==> config.mk <==
export PLATFORM = asap7
export DESIGN_NAME = mul_iterative_radix
export DESIGN_NICKNAME = d
export VERILOG_FILES = /design/src/rtl/mul_pkg.sv /design/src/rtl/mul_radix_step.sv /design/src/rtl/mul_iterative_radix.sv
export SDC_FILE = /design/constraint.sdc
export NUM_CORES = 1
export LEC_CHECK = 0
export ABC_AREA = 1
export BUFFER_PORTS_ARGS = -buffer_cell BUFx2_ASAP7_75t_R
export CAP_MARGIN = 20
export CORE_MARGIN = 1.5
export CORE_UTILIZATION = 54
export CORNER = TC
export DETAILED_ROUTE_END_ITERATION = 7
export PLACE_DENSITY = 0.79
export SLEW_MARGIN = 10
export SYNTH_ARGS = -nofsm -noshare
export SYNTH_HDL_FRONTEND = slang
export SYNTH_SLANG_ARGS = --single-unit
export TNS_END_PERCENT = 50
==> constraint.sdc <==
# times in ps, capacitances in fF
create_clock -name clk -period 710 [get_ports clk]
set_clock_uncertainty 20 [all_clocks]
set_input_delay 177.5 -clock clk [delete_from_list [all_inputs] [get_ports clk]]
set_output_delay 177.5 -clock clk [all_outputs]
set_load 1 [all_outputs]
==> src/rtl/mul_pkg.sv <==
// Shared types and helpers for the iterative RV32M multiplier.
// The optional product-reuse path is enabled by defining MUL_PRODUCT_REUSE_EN.
package mul_pkg;

   typedef enum logic [1:0] {
      MUL    = 2'b00,
      MULH   = 2'b01,
      MULHSU = 2'b10,
      MULHU  = 2'b11
   } mul_op_e;

   typedef enum logic [1:0] {
      IDLE = 2'b00,
      CALC = 2'b01,
      SIGN = 2'b10,
      DONE = 2'b11
   } mul_state_e;

   // rs1 is treated as signed for MULH and MULHSU
   function automatic logic op_a_signed(input mul_op_e op);
      return (op == MULH) || (op == MULHSU);
   endfunction

   // rs2 is treated as signed for MULH only
   function automatic logic op_b_signed(input mul_op_e op);
      return (op == MULH);
   endfunction

endpackage

==> src/rtl/mul_radix_step.sv <==
// One iteration of the radix multiplier: adds |a| x b_chunk, shifted to the
// weight of the current chunk, into the full-width accumulator.
module mul_radix_step #(
   parameter int XLEN           = 32,
   parameter int BITS_PER_CYCLE = 1,
   parameter int CW             = 6
) (
   input  logic [2*XLEN-1:0]         acc,
   input  logic [XLEN-1:0]           a_mag,
   input  logic [BITS_PER_CYCLE-1:0] b_chunk,
   input  logic [CW-1:0]             count,
   output logic [2*XLEN-1:0]         acc_next
);

   localparam int PW = XLEN + BITS_PER_CYCLE;

   logic [PW-1:0]     term [BITS_PER_CYCLE];
   logic [PW-1:0]     partial;
   logic [2*XLEN-1:0] partial_ext;

   // one shifted copy of |a| per chunk bit, gated by that bit
   for (genvar gi = 0; gi < BITS_PER_CYCLE; gi++) begin : g_term
      assign term[gi] = b_chunk[gi] ? (PW'(a_mag) << gi) : '0;
   end

   // |a| x b_chunk never exceeds XLEN+BITS_PER_CYCLE bits, so no truncation here
   always_comb begin
      partial = '0;
      for (int i = 0; i < BITS_PER_CYCLE; i++) begin
         partial = partial + term[i];
      end
   end

   assign partial_ext = (2*XLEN)'(partial);
   assign acc_next    = acc + (partial_ext << (count * BITS_PER_CYCLE));

endmodule

==> src/rtl/mul_iterative_radix.sv <==
// Iterative sign-magnitude multiplier for MUL/MULH/MULHSU/MULHU.
// Retires BITS_PER_CYCLE multiplier bits per clock; latency K+2 with K=XLEN/BITS_PER_CYCLE.
// Define MUL_PRODUCT_REUSE_EN to return a stored product when operands repeat.
module mul_iterative_radix
   import mul_pkg::*;
#(
   parameter int XLEN           = 32,
   parameter int BITS_PER_CYCLE = 1
) (
   input  logic            clk,
   input  logic            rst_n,
   input  logic            start_i,
   input  logic [1:0]      mul_op_i,
   input  logic [XLEN-1:0] op_a_i,
   input  logic [XLEN-1:0] op_b_i,
   input  logic            flush_i,
   output logic            ready_o,
   output logic            busy_o,
   output logic            done_o,
   output logic [XLEN-1:0] result_o
);

   localparam int K  = XLEN / BITS_PER_CYCLE;
   localparam int CW = $clog2(K) + 1;

   if (!((BITS_PER_CYCLE == 1 || BITS_PER_CYCLE == 2 || BITS_PER_CYCLE == 4 ||
          BITS_PER_CYCLE == 8) && (XLEN % BITS_PER_CYCLE == 0))) begin : g_bad_cfg
      $error("mul_iterative_radix: BITS_PER_CYCLE must be 1, 2, 4 or 8 and divide XLEN");
   end

   mul_state_e        state_reg, state_next;
   mul_op_e           op_reg, op_next;
   logic [XLEN-1:0]   a_mag_reg, a_mag_next;
   logic [XLEN-1:0]   b_reg, b_next;
   logic              neg_reg, neg_next;
   logic [2*XLEN-1:0] acc_reg, acc_next;
   logic [CW-1:0]     count_reg, count_next;
   logic [XLEN-1:0]   result_reg, result_next;

   mul_op_e           op_in;
   logic              a_neg, b_neg;
   logic [XLEN-1:0]   a_abs, b_abs;
   logic [2*XLEN-1:0] step_acc;
   logic [2*XLEN-1:0] product;
   logic              reuse_hit;

   assign op_in = mul_op_e'(mul_op_i);

   // magnitudes; the most negative value maps onto itself as an unsigned magnitude
   assign a_neg = op_a_signed(op_in) & op_a_i[XLEN-1];
   assign b_neg = op_b_signed(op_in) & op_b_i[XLEN-1];
   assign a_abs = a_neg ? (~op_a_i + XLEN'(1)) : op_a_i;
   assign b_abs = b_neg ? (~op_b_i + XLEN'(1)) : op_b_i;

   assign product = neg_reg ? (~acc_reg + (2*XLEN)'(1)) : acc_reg;

   mul_radix_step #(
      .XLEN           (XLEN),
      .BITS_PER_CYCLE (BITS_PER_CYCLE),
      .CW             (CW)
   ) u_step (
      .acc      (acc_reg),
      .a_mag    (a_mag_reg),
      .b_chunk  (b_reg[BITS_PER_CYCLE-1:0]),
      .count    (count_reg),
      .acc_next (step_acc)
   );

`ifdef MUL_PRODUCT_REUSE_EN
   logic [XLEN-1:0]   last_a_reg, last_a_next;
   logic [XLEN-1:0]   last_b_reg, last_b_next;
   mul_op_e           last_op_reg, last_op_next;
   logic [2*XLEN-1:0] last_prod_reg, last_prod_next;
   logic              last_valid_reg, last_valid_next;

   // MUL only needs the low half, which is identical for every signedness
   assign reuse_hit = last_valid_reg && (op_a_i == last_a_reg) && (op_b_i == last_b_reg) &&
                      ((op_in == MUL) || (op_in == last_op_reg));

   // stored operands/product of the last completed computation
   always_ff @(posedge clk or negedge rst_n) begin
      if (!rst_n) begin
         last_a_reg     <= '0;
         last_b_reg     <= '0;
         last_op_reg    <= MUL;
         last_prod_reg  <= '0;
         last_valid_reg <= 1'b0;
      end else begin
         last_a_reg     <= last_a_next;
         last_b_reg     <= last_b_next;
         last_op_reg    <= last_op_next;
         last_prod_reg  <= last_prod_next;
         last_valid_reg <= last_valid_next;
      end
   end
`else
   assign reuse_hit = 1'b0;
`endif

   // state and datapath registers
   always_ff @(posedge clk or negedge rst_n) begin
      if (!rst_n) begin
         state_reg  <= IDLE;
         op_reg     <= MUL;
         a_mag_reg  <= '0;
         b_reg      <= '0;
         neg_reg    <= 1'b0;
         acc_reg    <= '0;
         count_reg  <= '0;
         result_reg <= '0;
      end else begin
         state_reg  <= state_next;
         op_reg     <= op_next;
         a_mag_reg  <= a_mag_next;
         b_reg      <= b_next;
         neg_reg    <= neg_next;
         acc_reg    <= acc_next;
         count_reg  <= count_next;
         result_reg <= result_next;
      end
   end

   // next-state and datapath updates; flush overrides everything
   always_comb begin
      state_next  = state_reg;
      op_next     = op_reg;
      a_mag_next  = a_mag_reg;
      b_next      = b_reg;
      neg_next    = neg_reg;
      acc_next    = acc_reg;
      count_next  = count_reg;
      result_next = result_reg;
`ifdef MUL_PRODUCT_REUSE_EN
      last_a_next     = last_a_reg;
      last_b_next     = last_b_reg;
      last_op_next    = last_op_reg;
      last_prod_next  = last_prod_reg;
      last_valid_next = last_valid_reg;
`endif
      if (flush_i) begin
         state_next = IDLE;
`ifdef MUL_PRODUCT_REUSE_EN
         last_valid_next = 1'b0;
`endif
      end else begin
         case (state_reg)
            IDLE, DONE: begin
               if (start_i) begin
                  op_next = op_in;
                  if (reuse_hit) begin
                     state_next = DONE;
`ifdef MUL_PRODUCT_REUSE_EN
                     result_next = (op_in == MUL) ? last_prod_reg[XLEN-1:0]
                                                  : last_prod_reg[2*XLEN-1:XLEN];
`endif
                  end else begin
                     state_next = CALC;
                     a_mag_next = a_abs;
                     b_next     = b_abs;
                     neg_next   = a_neg ^ b_neg;
                     acc_next   = '0;
                     count_next = '0;
`ifdef MUL_PRODUCT_REUSE_EN
                     last_a_next     = op_a_i;
                     last_b_next     = op_b_i;
                     last_op_next    = op_in;
                     last_valid_next = 1'b0;
`endif
                  end
               end else begin
                  state_next = IDLE;
               end
            end
            CALC: begin
               acc_next   = step_acc;
               b_next     = b_reg >> BITS_PER_CYCLE;
               count_next = count_reg + CW'(1);
               if (count_reg == CW'(K - 1)) begin
                  state_next = SIGN;
               end
            end
            SIGN: begin
               result_next = (op_reg == MUL) ? product[XLEN-1:0] : product[2*XLEN-1:XLEN];
               state_next  = DONE;
`ifdef MUL_PRODUCT_REUSE_EN
               last_prod_next  = product;
               last_valid_next = 1'b1;
`endif
            end
            default: state_next = IDLE;
         endcase
      end
   end

   assign ready_o  = (state_reg == IDLE) || (state_reg == DONE);
   assign busy_o   = (state_reg == CALC) || (state_reg == SIGN);
   assign done_o   = (state_reg == DONE);
   assign result_o = result_reg;

endmodule
Yosys cells after proc, flatten, opt, wreduce, memory -nomap -nowiden
Index checks and enable logic that the tools add are counted.
{ "word_totals": {"wordCells": 54, "out_inout_bits": 35, "in_bits": 70, "mem_bits_rw": 0, "romBits": 0, "memories": 0, "regBits": 171, "latchBits": 0} }
{ "classes": {"n_div": 0, "n_mul": 0, "n_reduce_logical": 10, "n_bitwise": 7, "shift": 1, "eq_ne": 8, "addsub": 5, "n_mux": 15, "n_lt_le_gt_ge": 0} }
{ "ops": {"columns": ["cell", "count"], "rows": [
  ["32-bit two-way mux", 5],
  ["64-bit two-way mux", 2],
  ["64-bit one-hot mux with 2 select lines", 1],
  ["32-bit by 1-bit adder with 32-bit output (second input constant)", 2],
  ["64-bit by 1-bit adder with 64-bit output (second input constant)", 1],
  ["64-bit adder", 1],
  ["32-bit NOT", 2],
  ["64-bit NOT", 1],
  ["32-bit one-hot mux with 2 select lines", 1],
  ["33-bit by 6-bit left shift with 64-bit output", 1],
  ["6-bit one-hot mux with 2 select lines", 1],
  ["6-bit by 1-bit adder with 6-bit output (second input constant)", 1],
  ["2-bit == test (second input constant)", 3],
  ["6-bit by 5-bit == test with 1-bit output (second input constant)", 1],
  ["6-bit two-way mux", 1],
  ["2-bit one-hot mux with 3 select lines", 1],
  ["3-bit AND reduction", 2],
  ["2-bit by 1-bit == test with 1-bit output (second input constant)", 2],
  ["2-bit logical NOT", 2],
  ["2-bit two-way mux", 2],
  ["1-bit logical OR", 3],
  ["3-bit != test (second input constant)", 1],
  ["1-bit bitwise AND", 2],
  ["2-bit != test (second input constant)", 1],
  ["6 further kinds", 6]
]} }

Logic depth before layout (Yosys ltp)
Gate-level depths: netlist (run 1).
{ "depth": {"word_depth": 5, "ltp_mapped": 23, "mapped_depth_nobuf": 22} }

Modules after synthesis
A second synthesis (run 1) with hierarchy kept.
{ "unflattened": {"cells_unflattened": 3450, "area_unflattened_um2": 390.817} }
{ "modules_own_cells": {"columns": ["module", "cells_each", "n_inst", "area_each_um2"], "rows": [
  ["mul_radix_step", 1927, 1, 199.207],
  ["mul_iterative_radix", 1523, 1, 191.610]
]} }

Least setup slack after synthesis (run 1)
No wires, ideal clock.
{ "synth_timing": {"path_type": "input to register", "startpoint": "in op_b_i[3]", "endpoint": "reg b_reg[25]", "setup_slack_ps": 123.5, "path_stages": 14, "setup_time_ps": 26.8, "t_arrival_ps": 539.7, "path_cell_list": "OR4x1 > NOR2x1 > AND3x1 > NAND2x1 > NOR2x1 > AND3x1 > AND3x1 > AND3x1 > NAND2x1 > OR2x2 > OAI21x1 > AND2x2 > OAI21x1 > OAI21x1"} }
{ "synth_between": {"elab_chain_len": 5} }
{ "synth_lines": {"columns": ["item", "line_no", "source"], "rows": [
  ["start, declared", "mul_iterative_radix.sv:15", "input logic [XLEN-1:0] op_b_i,"],
  ["32-bit NOT", "mul_iterative_radix.sv:53", "assign b_abs = b_neg ? (~op_b_i + XLEN'(1)) : op_b_i;"],
  ["32-bit by 1-bit adder with 32-bit output", "mul_iterative_radix.sv:53", null],
  ["32-bit two-way mux", "mul_iterative_radix.sv:53", null],
  ["32-bit two-way mux", "mul_iterative_radix.sv:148", "if (start_i) begin"],
  ["32-bit one-hot mux with 2 select lines", "mul_iterative_radix.sv:146", "case (state_reg)"],
  ["end signal, assigned", "mul_iterative_radix.sv:115", "b_reg <= b_next;"],
  ["end, declared", "mul_iterative_radix.sv:34", "logic [XLEN-1:0] b_reg, b_next;"]
]} }
No other way between the ends. The select of a mux whose other input is x is not followed.
A chain may end at the register's enable or synchronous reset.

Worst setup path in the final report (run 1)
{ "layout_timing": {"startpoint": "reg b_reg[0]", "endpoint": "reg acc_reg[46]"} }
{ "layout_between": {"elab_chain_len": 4} }
{ "layout_lines": {"columns": ["item", "line_no", "source"], "rows": [
  ["32-bit two-way mux", "mul_radix_step.sv:23", "assign term[gi] = b_chunk[gi] ? (PW'(a_mag) << gi) : '0;"],
  ["33-bit by 6-bit left shift with 64-bit output", "mul_radix_step.sv:35", "assign acc_next = acc + (partial_ext << (count * BITS_PER_CYCLE));"],
  ["64-bit adder", "mul_radix_step.sv:35", null],
  ["64-bit one-hot mux with 2 select lines", "mul_iterative_radix.sv:146", null],
  ["end signal, assigned", "mul_iterative_radix.sv:117", "acc_reg <= acc_next;"],
  ["end, declared", "mul_iterative_radix.sv:36", "logic [2*XLEN-1:0] acc_reg, acc_next;"]
]} }
No other way between the ends.

==> results of run 1 <==
[worst max-delay path, stage by stage, from the launching register on]
cell,delay [ps]
DFFASRHQNx1,74
BUFx24,42
OAI21x1,57
AOI21x1,29
OAI21x1,28
AOI21x1,22
OAI21x1,30
NAND2x1,20
NOR2x1,23
NOR2x1,24
NOR2x1,26
NAND2x1,19
NOR2x1,18
NAND2x1,15
INVx1,24
AOI21x1,22
AOI21x1,26
NOR2x1,25
AND2x2,27
OAI22x1,12
[final timing paths]
path / cells past startpoint / to / start
setup reg to reg: 19 / acc_reg[46] / b_reg[0]
hold reg to reg: 1 / result_o[16] / result_o[16]
setup / recovery: 19 / acc_reg[46] / b_reg[0]
hold / removal: 1 / result_o[16] / result_o[16]
max in group asynchronous: 2 / b_reg[11] / rst_n
min in group asynchronous: 1 / result_o[27] / rst_n
[power by group]
part	internal [mW]	total, mW	switching, mW
logic	0.987	2.71	1.72
registers	0.409	0.562	0.153
clock network	0.176	0.322	0.147
total	1.57	3.59	2.02
[layout make-up]
class                           count  area [um^2]  share of cell area
Multi-Input combinational cell   2240          245               0.686
Sequential cell                   171         64.8               0.182
Inverter                          328         14.7              0.0414
Timing Repair Buffer              135         11.3              0.0318
Tie cell                          171         7.48              0.0210
Clock buffer                       19         5.45              0.0153
Tap cell                          184         5.37              0.0151
Clock inverter                     13         2.58             0.00724
[cell usage in the layout (no fill, tap or decap), types with 39 or more instances in the layout]
cell type	synthesis	final
AND2x2	104	104
AND3x1	84	84
AO21x1	189	189
AOI21x1	291	291
BUFx2	101	105
DFFASRHQNx1	171	171
INVx1	309	307
NAND2x1	306	306
NAND2x2	39	39
NAND3x1	67	67
NOR2x1	306	306
OA21x2	78	78
OAI21x1	397	397
TIEHIx1	1	171
XOR2x2	118	118
[cells by family after synthesis]
kind of cell    count (synthesis)
buf+inv                       472
simple gates                 1056
compound gates               1045
other cells                     1
xor+xnor                      136
flops                         171
fa+ha+maj                       3
[metal layers]
| metal | GRT usage | share of wire |
|---|---|---|
| M3 | 0.285 | 0.52 |
| M6 | 0 | 0.00079 |
| M4 | 0.0502 | 0.14 |
| M5 | 0.0347 | 0.036 |
| M7 | 0 | 0 |
| M2 | 0.279 | 0.30 |
==> flow_summary.json, run 1 <==
{
  "wl_m4_um": 1260,
  "vdd_ir_drop_max_v": 0.00456,
  "htree_levels": 4,
  "hp-class": "reg -> reg",
  "layout-drive-gt1-share": 0.194,
  "wl_m3_um": 4580,
  "dp.cells": 3229,
  "placed_cell_area_um2": 348,
  "start_util": 0.544,
  "cts_made_buffers": 17,
  "place_ws_ps": 70.0,
  "crit_fanout": 64,
  "critPathCaptureType": "flip-flop",
  "nets": 3135,
  "fin_crit_ps": 666,
  "vias": 26800,
  "synth_comb_area_leader": "compound AO/OA/AOI/OAI gates",
  "run_status": "finished clean",
  "cts_tree": "built",
  "drtPass1Iterations": 5,
  "ys_ff_latch": 171,
  "drv_cap": 0,
  "synth_top_cell_by_area": "DFFASRHQNx1",
  "cp-start-kind": "flip-flop",
  "grt_use_total": 0.134,
  "n_antenna_cell": 0,
  "synth_most_common_cell": "OAI21x1",
  "worst_ep_required_time_ps": 744,
  "drc": 0,
  "portBuffers": 104,
  "maxSlewViolCount": 0,
  "fin_crit_sh": 0.938,
  "design_area_um2": 356,
  "holdWs_ps": 36.3,
  "drt.antenna.violating_nets": 0,
  "timing.fmax_mhz": 1500,
  "clk_path_buf_depth": 2,
  "tightest_slew_ps": 273,
  "final_core_util": 0.575,
  "ys.flop_type": "DFFASRHQNx1",
  "synth_compound_area_frac": 0.347,
  "wl_m2_um": 2700,
  "fillers": 3164,
  "setup_tns_ps": 0,
  "power_density_mw_per_mm2": 10100,
  "syn_inst": 2884,
  "syn-cell-area_um2": 337,
  "post-dp-hpwl_um": 7310,
  "layout-area-overhead-vs-synth_pct": 5.65,
  "clk_latency_ps": 90,
  "post_cts_resized": 0,
  "synth-async-reset-ratio": 1.00,
  "synthAdderAreaFrac": 0.00138,
  "synth_xor_area_frac": 0.0648,
  "finalWorstSetupSlack_ps": 44.0,
  "post-synth-top-area-fraction": 0.192,
  "die-height_um": 28.0,
  "clkSlewWorstSetupHoldPaths_ps": 16,
  "largest_reg_flops": 64,
  "drtIter0Drc": 617,
  "grt_pass1_vias": 24000,
  "leakage_nw": 276,
  "power_mw": 3.59,
  "grt_max_degree": 71,
  "die_w_um": 28.0,
  "ys_types": 45,
  "hold_viol": 0,
  "place_congestion": 0.649,
  "ctsHoldBuffers": 0,
  "synth-simple-area-share": 0.312,
  "clock-sinks": 171,
  "ys_seq_area_frac": 0.192,
  "die-area_um2": 784,
  "grt_overflow": 0,
  "stdcell_count": 3261,
  "yosysWarnings": 1,
  "cts_setup_buffers": 0,
  "wl_um": 8870,
  "setup_viol": 0,
  "clockRootBuffer": "BUFx8",
  "r2r_setup_slack_ps": 44,
  "grt_pass1_wl_um": 13300,
  "rsz0062_at_grt": "false",
  "synthTopCellsByCount": "OAI21x1 (397), INVx1 (309), NAND2x1 (306), NOR2x1 (306), AOI21x1 (291)",
  "viasPerCell": 8.22,
  "cp.arrival_ps": 700,
  "crit_type": "reg -> reg",
  "synth_area_per_cell_um2": 0.117,
  "netlist_top_cells_area": "DFFASRHQNx1 (19%), OAI21x1 (14%), AOI21x1 (10%), NAND2x1 (7.9%), NOR2x1 (7.9%)",
  "ioPinCount": 105,
  "wl_per_cell_um": 2.72,
  "coreArea_um2": 620,
  "rows": 92,
  "slew_headroom": 0.146
}
Note: power is estimated with default switching activity, not from simulation.
==> inputs of run 2 (changes only) <==
--- a/config.mk
+++ b/config.mk
@@ -12,7 +12,9 @@
 export CORE_UTILIZATION = 54
 export CORNER = TC
 export DETAILED_ROUTE_END_ITERATION = 7
+export MAX_ROUTING_LAYER = M5
 export PLACE_DENSITY = 0.79
+export RECOVER_POWER = 100
 export SLEW_MARGIN = 10
 export SYNTH_ARGS = -nofsm -noshare
 export SYNTH_HDL_FRONTEND = slang
==> run 2 against run 1 <==
Net effect:
- the run now ends with max-capacitance violations, max-slew violations unresolved
- cell count barely moved
- total power increased by 0.13%
- non-clock buffer count up 1
- sequential power about the same
- worst setup slack worse by 0.69 ps
- via count fell by 0.84%
- global-route usage rose by 4.1 points
- register-to-register slack about the same
- clock-buffer cell count is 1 lower
- fmax down 0.10%
- clock power increased by 3%
- die area is the same
- critical endpoint is now acc_reg[50]
==> flow_summary.json, run 2 (same netlist as run 1, synthesis figures left out) <==
{
  "final_core_util": 0.574,
  "seq_area_um2": 64.8,
  "die_w_um": 28.0,
  "wl_um": 8910,
  "rows": 92,
  "crit_type": "reg -> reg",
  "maxSlewViolCount": 109,
  "cts_tree": "built",
  "finalWorstSetupSlack_ps": 43.3,
  "post-dp-hpwl_um": 7310,
  "layout-area-overhead-vs-synth_pct": 5.41,
  "clock-sinks": 171,
  "switching_share": 0.561,
  "combPwrFrac": 0.751,
  "grt_max_degree": 72,
  "cp_slowest_cell": "DFFASRHQNx1",
  "place_congestion": 0.727,
  "critPathCaptureType": "flip-flop",
  "design_area_um2": 356,
  "cts_setup_buffers": 0,
  "cts_made_buffers": 17,
  "cp.arrival_ps": 708,
  "critical_path.most_common_cell": "OAI21x1",
  "rsz0062_at_grt": "false",
  "vdd_ir_drop_max_v": 0.00443,
  "drc": 0,
  "clkPwrFrac": 0.093,
  "clk_latency_ps": 88,
  "crit_start": "count_reg[0]",
  "die-height_um": 28.0,
  "placed_cell_area_um2": 348,
  "setup_viol": 0,
  "place_ws_ps": 70.0,
  "fin_crit_sh": 0.939,
  "clockRootBuffer": "BUFx8",
  "viasPerCell": 8.15,
  "grt_overflow": 0,
  "fin_crit_ps": 667,
  "cp-start-kind": "flip-flop",
  "crit_fanout": 37,
  "r2r_setup_slack_ps": 43,
  "hp-class": "reg -> reg",
  "slew_headroom": -0.837,
  "largest_reg_flops": 64,
  "path_cells": "BUFx6f > OAI21x1 > NAND3x1 > AOI21x1 > OAI21x1 > INVx1 > NAND2x2 > OAI21x1 > NOR2x1 > XOR2x2 > NAND2x2 > INVx2 > NAND2x1 > NOR2x1 > AND2x4 > NAND2x1 > NOR2x1 > OAI21x1 > NAND2x1 > OAI21x1",
  "grt_use_total": 0.175,
  "grt_pass1_vias": 23900,
  "hold_viol": 0,
  "stdcell_count": 3262,
  "worst_ep_required_time_ps": 752,
  "p_switching_mw": 2.02,
  "nets": 3136,
  "holdPathStages": 1,
  "p_int_mw": 1.58,
  "power_density_mw_per_mm2": 10100,
  "clk_path_buf_depth": 2,
  "ctsHoldBuffers": 0,
  "n_antenna_cell": 0,
  "setup_tns_ps": 0,
  "drv_cap": 1,
  "mostFrequentLayoutCells": "OAI21x1 (397), NAND2x1 (311), INVx1 (310)",
  "vias": 26600,
  "rr_startpoint": "count_reg[0]",
  "dp.cells": 3230,
  "multiInputGateArea_um2": 244,
  "start_util": 0.544,
  "htree_levels": 4,
  "post_cts_resized": 0,
  "drt.antenna.violating_nets": 0,
  "grt_pass1_wl_um": 13400,
  "run_status": "complete, but fails checks",
  "clkSlewWorstSetupHoldPaths_ps": 18,
  "reg2reg_to": "acc_reg[50]",
  "wl_per_cell_um": 2.73,
  "layout-drive-gt1-share": 0.190,
  "reg2regPathDepth": 20,
  "hold_start": "b_reg[23]",
  "path_delay_family": "simple AND/OR/NAND/NOR gates",
  "hold_end": "b_reg[23]",
  "ioPinCount": 105,
  "fillers": 3211,
  "portBuffers": 104,
  "violations": "max-capacitance violations, max-slew violations",
  "drtPass1Iterations": 4,
  "cp.buffers_inverters": 3,
  "die-area_um2": 784,
  "leakage_nw": 276,
  "tightest_slew_ps": 588,
  "timing.fmax_mhz": 1500,
  "drtIter0Drc": 575,
  "final_common_cell": "OAI21x1",
  "coreArea_um2": 620,
  "slowest_delay_ps": 72,
  "seqPwrFrac": 0.156
}
-- run 2: changes by cell type in the layout (fill, tap and decap cells not counted), moves of 2 or more --
| cell | change |
|---|---|
| NOR2x1 | +3 |
| BUFx2 | +3 |
| NAND2x1 | +5 |
| INVx1 | +3 |
| NAND2x2 | -5 |
| INVx3 | -3 |
| CKINVDCx5p33 | -3 |
| NOR2x2 | -3 |
| BUFx10 | -2 |
-- run 2: worst max-delay path by stage --
stage                                to  cells past startpoint
after floorplan               b_reg[25]                     14
after global placement    a_mag_reg[29]                     16
after detailed placement  a_mag_reg[29]                     16
after CTS                   acc_reg[56]                     17
after global routing        acc_reg[54]                     19
final                       acc_reg[50]                     20
-- run 2: cell type report --
type / instances / share of cell area
well taps: 184 / 0.0151
inverters: 328 / 0.0413
tie cells: 171 / 0.0210
clock inverters: 14 / 0.00718
repair buffers: 136 / 0.0312
flip-flops and latches: 171 / 0.182
clock buffers: 18 / 0.0154
multi-input cells: 2240 / 0.687
-- run 2: stage by stage --
step,hold slack (ps),power (mW)
CTS,36.6,3.57
finish,36.5,3.60
detailed placement,37.1,3.23
floorplan,34.6,2.92
global placement,36.7,3.19
global route,37.5,3.71
-- run 2: power by group through the flow --
stage / logic, mW / clock network, mW / registers, mW
after floorplan: 2.42 / 0 / 0.501
after global placement: 2.63 / 0 / 0.565
after detailed placement: 2.66 / 0 / 0.567
after CTS: 2.67 / 0.335 / 0.562
after global routing: 2.79 / 0.344 / 0.569
final: 2.70 / 0.333 / 0.563
-- run 2: per-layer routing --
layer / wire (um) / up-vias / GRT usage
M4: 1190 / 220 / 0.0467
M6: 0 / 0 / -
M1: - / 9830 / -
M7: 0 / - / -
M3: 4550 / 1896 / 0.284
M5: 346 / 0 / 0.0358
M2: 2820 / 14600 / 0.287
==> inputs of run 3 (changes only) <==
--- a/config.mk
+++ b/config.mk
@@ -14,7 +14,6 @@
 export DETAILED_ROUTE_END_ITERATION = 7
 export MAX_ROUTING_LAYER = M5
 export PLACE_DENSITY = 0.79
-export RECOVER_POWER = 100
 export SLEW_MARGIN = 10
 export SYNTH_ARGS = -nofsm -noshare
 export SYNTH_HDL_FRONTEND = slang
==> run 3 against run 2 <==
Net effect:
- the run now ends clean
- sequential power is essentially flat
- non-clock buffer count unchanged
- critical path depth fell by 2
- via count down 0.29%
- first-iteration DRC count is 5.4% higher
- clock power about the same
- die area is the same
- highest routed layer unchanged
==> flow_summary.json, run 3 (same netlist as run 1, synthesis figures left out) <==
{
  "wl_um": 8910,
  "fin_crit_ps": 664,
  "hp-class": "reg -> reg",
  "grt_pass1_wl_um": 13400,
  "post_cts_resized": 0,
  "mostFrequentLayoutCells": "OAI21x1 (397), INVx1 (307), NOR2x1 (306), NAND2x1 (306), AOI21x1 (291)",
  "place_congestion": 0.727,
  "ioPinCount": 105,
  "vias": 26500,
  "htree_levels": 4,
  "power_density_mw_per_mm2": 10100,
  "drc": 0,
  "layout-drive-gt1-share": 0.194,
  "portBuffers": 104,
  "crit_type": "reg -> reg",
  "cp.arrival_ps": 706,
  "post-dp-hpwl_um": 7310,
  "crit_start": "count_reg[0]",
  "drtIter0Drc": 606,
  "clk_path_buf_depth": 2,
  "grt_pass1_vias": 23900,
  "slew_headroom": 0.149,
  "critPathCaptureType": "flip-flop",
  "cts_setup_buffers": 0,
  "dp.cells": 3230,
  "maxSlewViolCount": 0,
  "clkSlewWorstSetupHoldPaths_ps": 16,
  "run_status": "finished clean",
  "worst_ep_required_time_ps": 752,
  "nets": 3136,
  "leakage_nw": 277,
  "die-height_um": 28.0,
  "tightest_slew_ps": 272,
  "crit_fanout": 37,
  "n_antenna_cell": 0,
  "drtPass1Iterations": 5,
  "coreArea_um2": 620,
  "clk_latency_ps": 89,
  "drt.antenna.violating_nets": 0,
  "grt_overflow": 0,
  "rows": 92,
  "ctsHoldBuffers": 0,
  "grt_use_total": 0.175,
  "die_w_um": 28.0,
  "r2r_setup_slack_ps": 46,
  "clock-sinks": 171,
  "stdcell_count": 3262,
  "cp-start-kind": "flip-flop",
  "setup_viol": 0,
  "largest_reg_flops": 64,
  "grt_max_degree": 72,
  "fin_crit_sh": 0.935,
  "cts_tree": "built",
  "start_util": 0.544,
  "final_common_cell": "OAI21x1",
  "wl_per_cell_um": 2.73,
  "viasPerCell": 8.12,
  "drv_cap": 0,
  "cts_made_buffers": 17,
  "rr_startpoint": "count_reg[0]",
  "hold_viol": 0,
  "vdd_ir_drop_max_v": 0.00444,
  "layout-area-overhead-vs-synth_pct": 5.65,
  "clockRootBuffer": "BUFx8",
  "setup_tns_ps": 0,
  "rsz0062_at_grt": "false",
  "timing.fmax_mhz": 1510,
  "die-area_um2": 784,
  "hold_start": "result_o[16]"
}
## run 3: cell types whose count changed in the layout (fill, tap and decap cells not counted)
cell | before | now
BUFx2 | 108 | 103
BUFx3 | 20 | 21
BUFx5 | 0 | 1
BUFx6f | 7 | 10
INVx1 | 310 | 307
INVx2 | 16 | 17
INVx3 | 0 | 2
NAND2x1 | 311 | 306
NAND2x2 | 34 | 39
NOR2x1 | 309 | 306
NOR2x2 | 25 | 28
## run 3: cell type report
| class | count | area (um^2) |
|---|---|---|
| timing repair buffer | 136 | 11.4 |
| clock buffer | 18 | 5.48 |
| tie | 171 | 7.48 |
| multi-input combinational | 2240 | 245 |
| tap | 184 | 5.37 |
| fill | 3205 | 263 |
| inverter | 328 | 14.7 |
| clock inverter | 14 | 2.55 |
| sequential | 171 | 64.8 |
## run 3: worst paths after layout
check	end	cells after the start
worst max-delay path	acc_reg[57]	18
worst min-delay path	result_o[16]	1
worst max register to register	acc_reg[57]	18
worst min register to register	result_o[16]	1
max in group asynchronous	b_reg[9]	2
min in group asynchronous	result_o[17]	1
## run 3: where the power goes
part	total [mW]	switching (mW)	internal [mW]
Sequential	0.563	0.154	0.409
Combinational	2.71	1.72	0.988
Clock	0.334	0.153	0.180
## run 3: routing by layer
layer | global-route usage | wire length, um
M5 | 0.0358 | 349
M3 | 0.284 | 4550
M2 | 0.287 | 2800
M6 | - | 0
M7 | - | 0
M4 | 0.0467 | 1200
## run 3: per-stage QoR
step | total power, mW | utilization | cell area [um^2] | setup WS, ps | hold slack (ps)
6_report | 3.60 | 0.575 | 356 | 46.0 | 36.5
5_1_grt | 3.71 | 0.575 | 356 | 30.2 | 37.5
4_1_cts | 3.57 | 0.575 | 356 | 73.5 | 36.6
3_5_place_dp | 3.23 | 0.562 | 348 | 70.0 | 37.1
3_3_place_gp | 3.19 | 0.562 | 348 | 77.7 | 36.7
2_1_floorplan | 2.92 | - | 345 | 123 | 34.6
## run 3: worst max-delay path: stages (launching register included)
cell         delay, ps
DFFASRHQNx1         72
BUFx6f              46
OAI21x1             36
NAND3x1             31
NOR2x1              25
NAND2x1             39
NOR2x1              32
OAI21x1             22
NAND2x1             31
XOR2x2              51
NOR2x1              25
NAND2x1             37
NOR2x1              30
NAND2x2             18
OR2x2               24
NOR2x2              13
OAI21x1             18
NAND2x1             12
OAI21x1             17
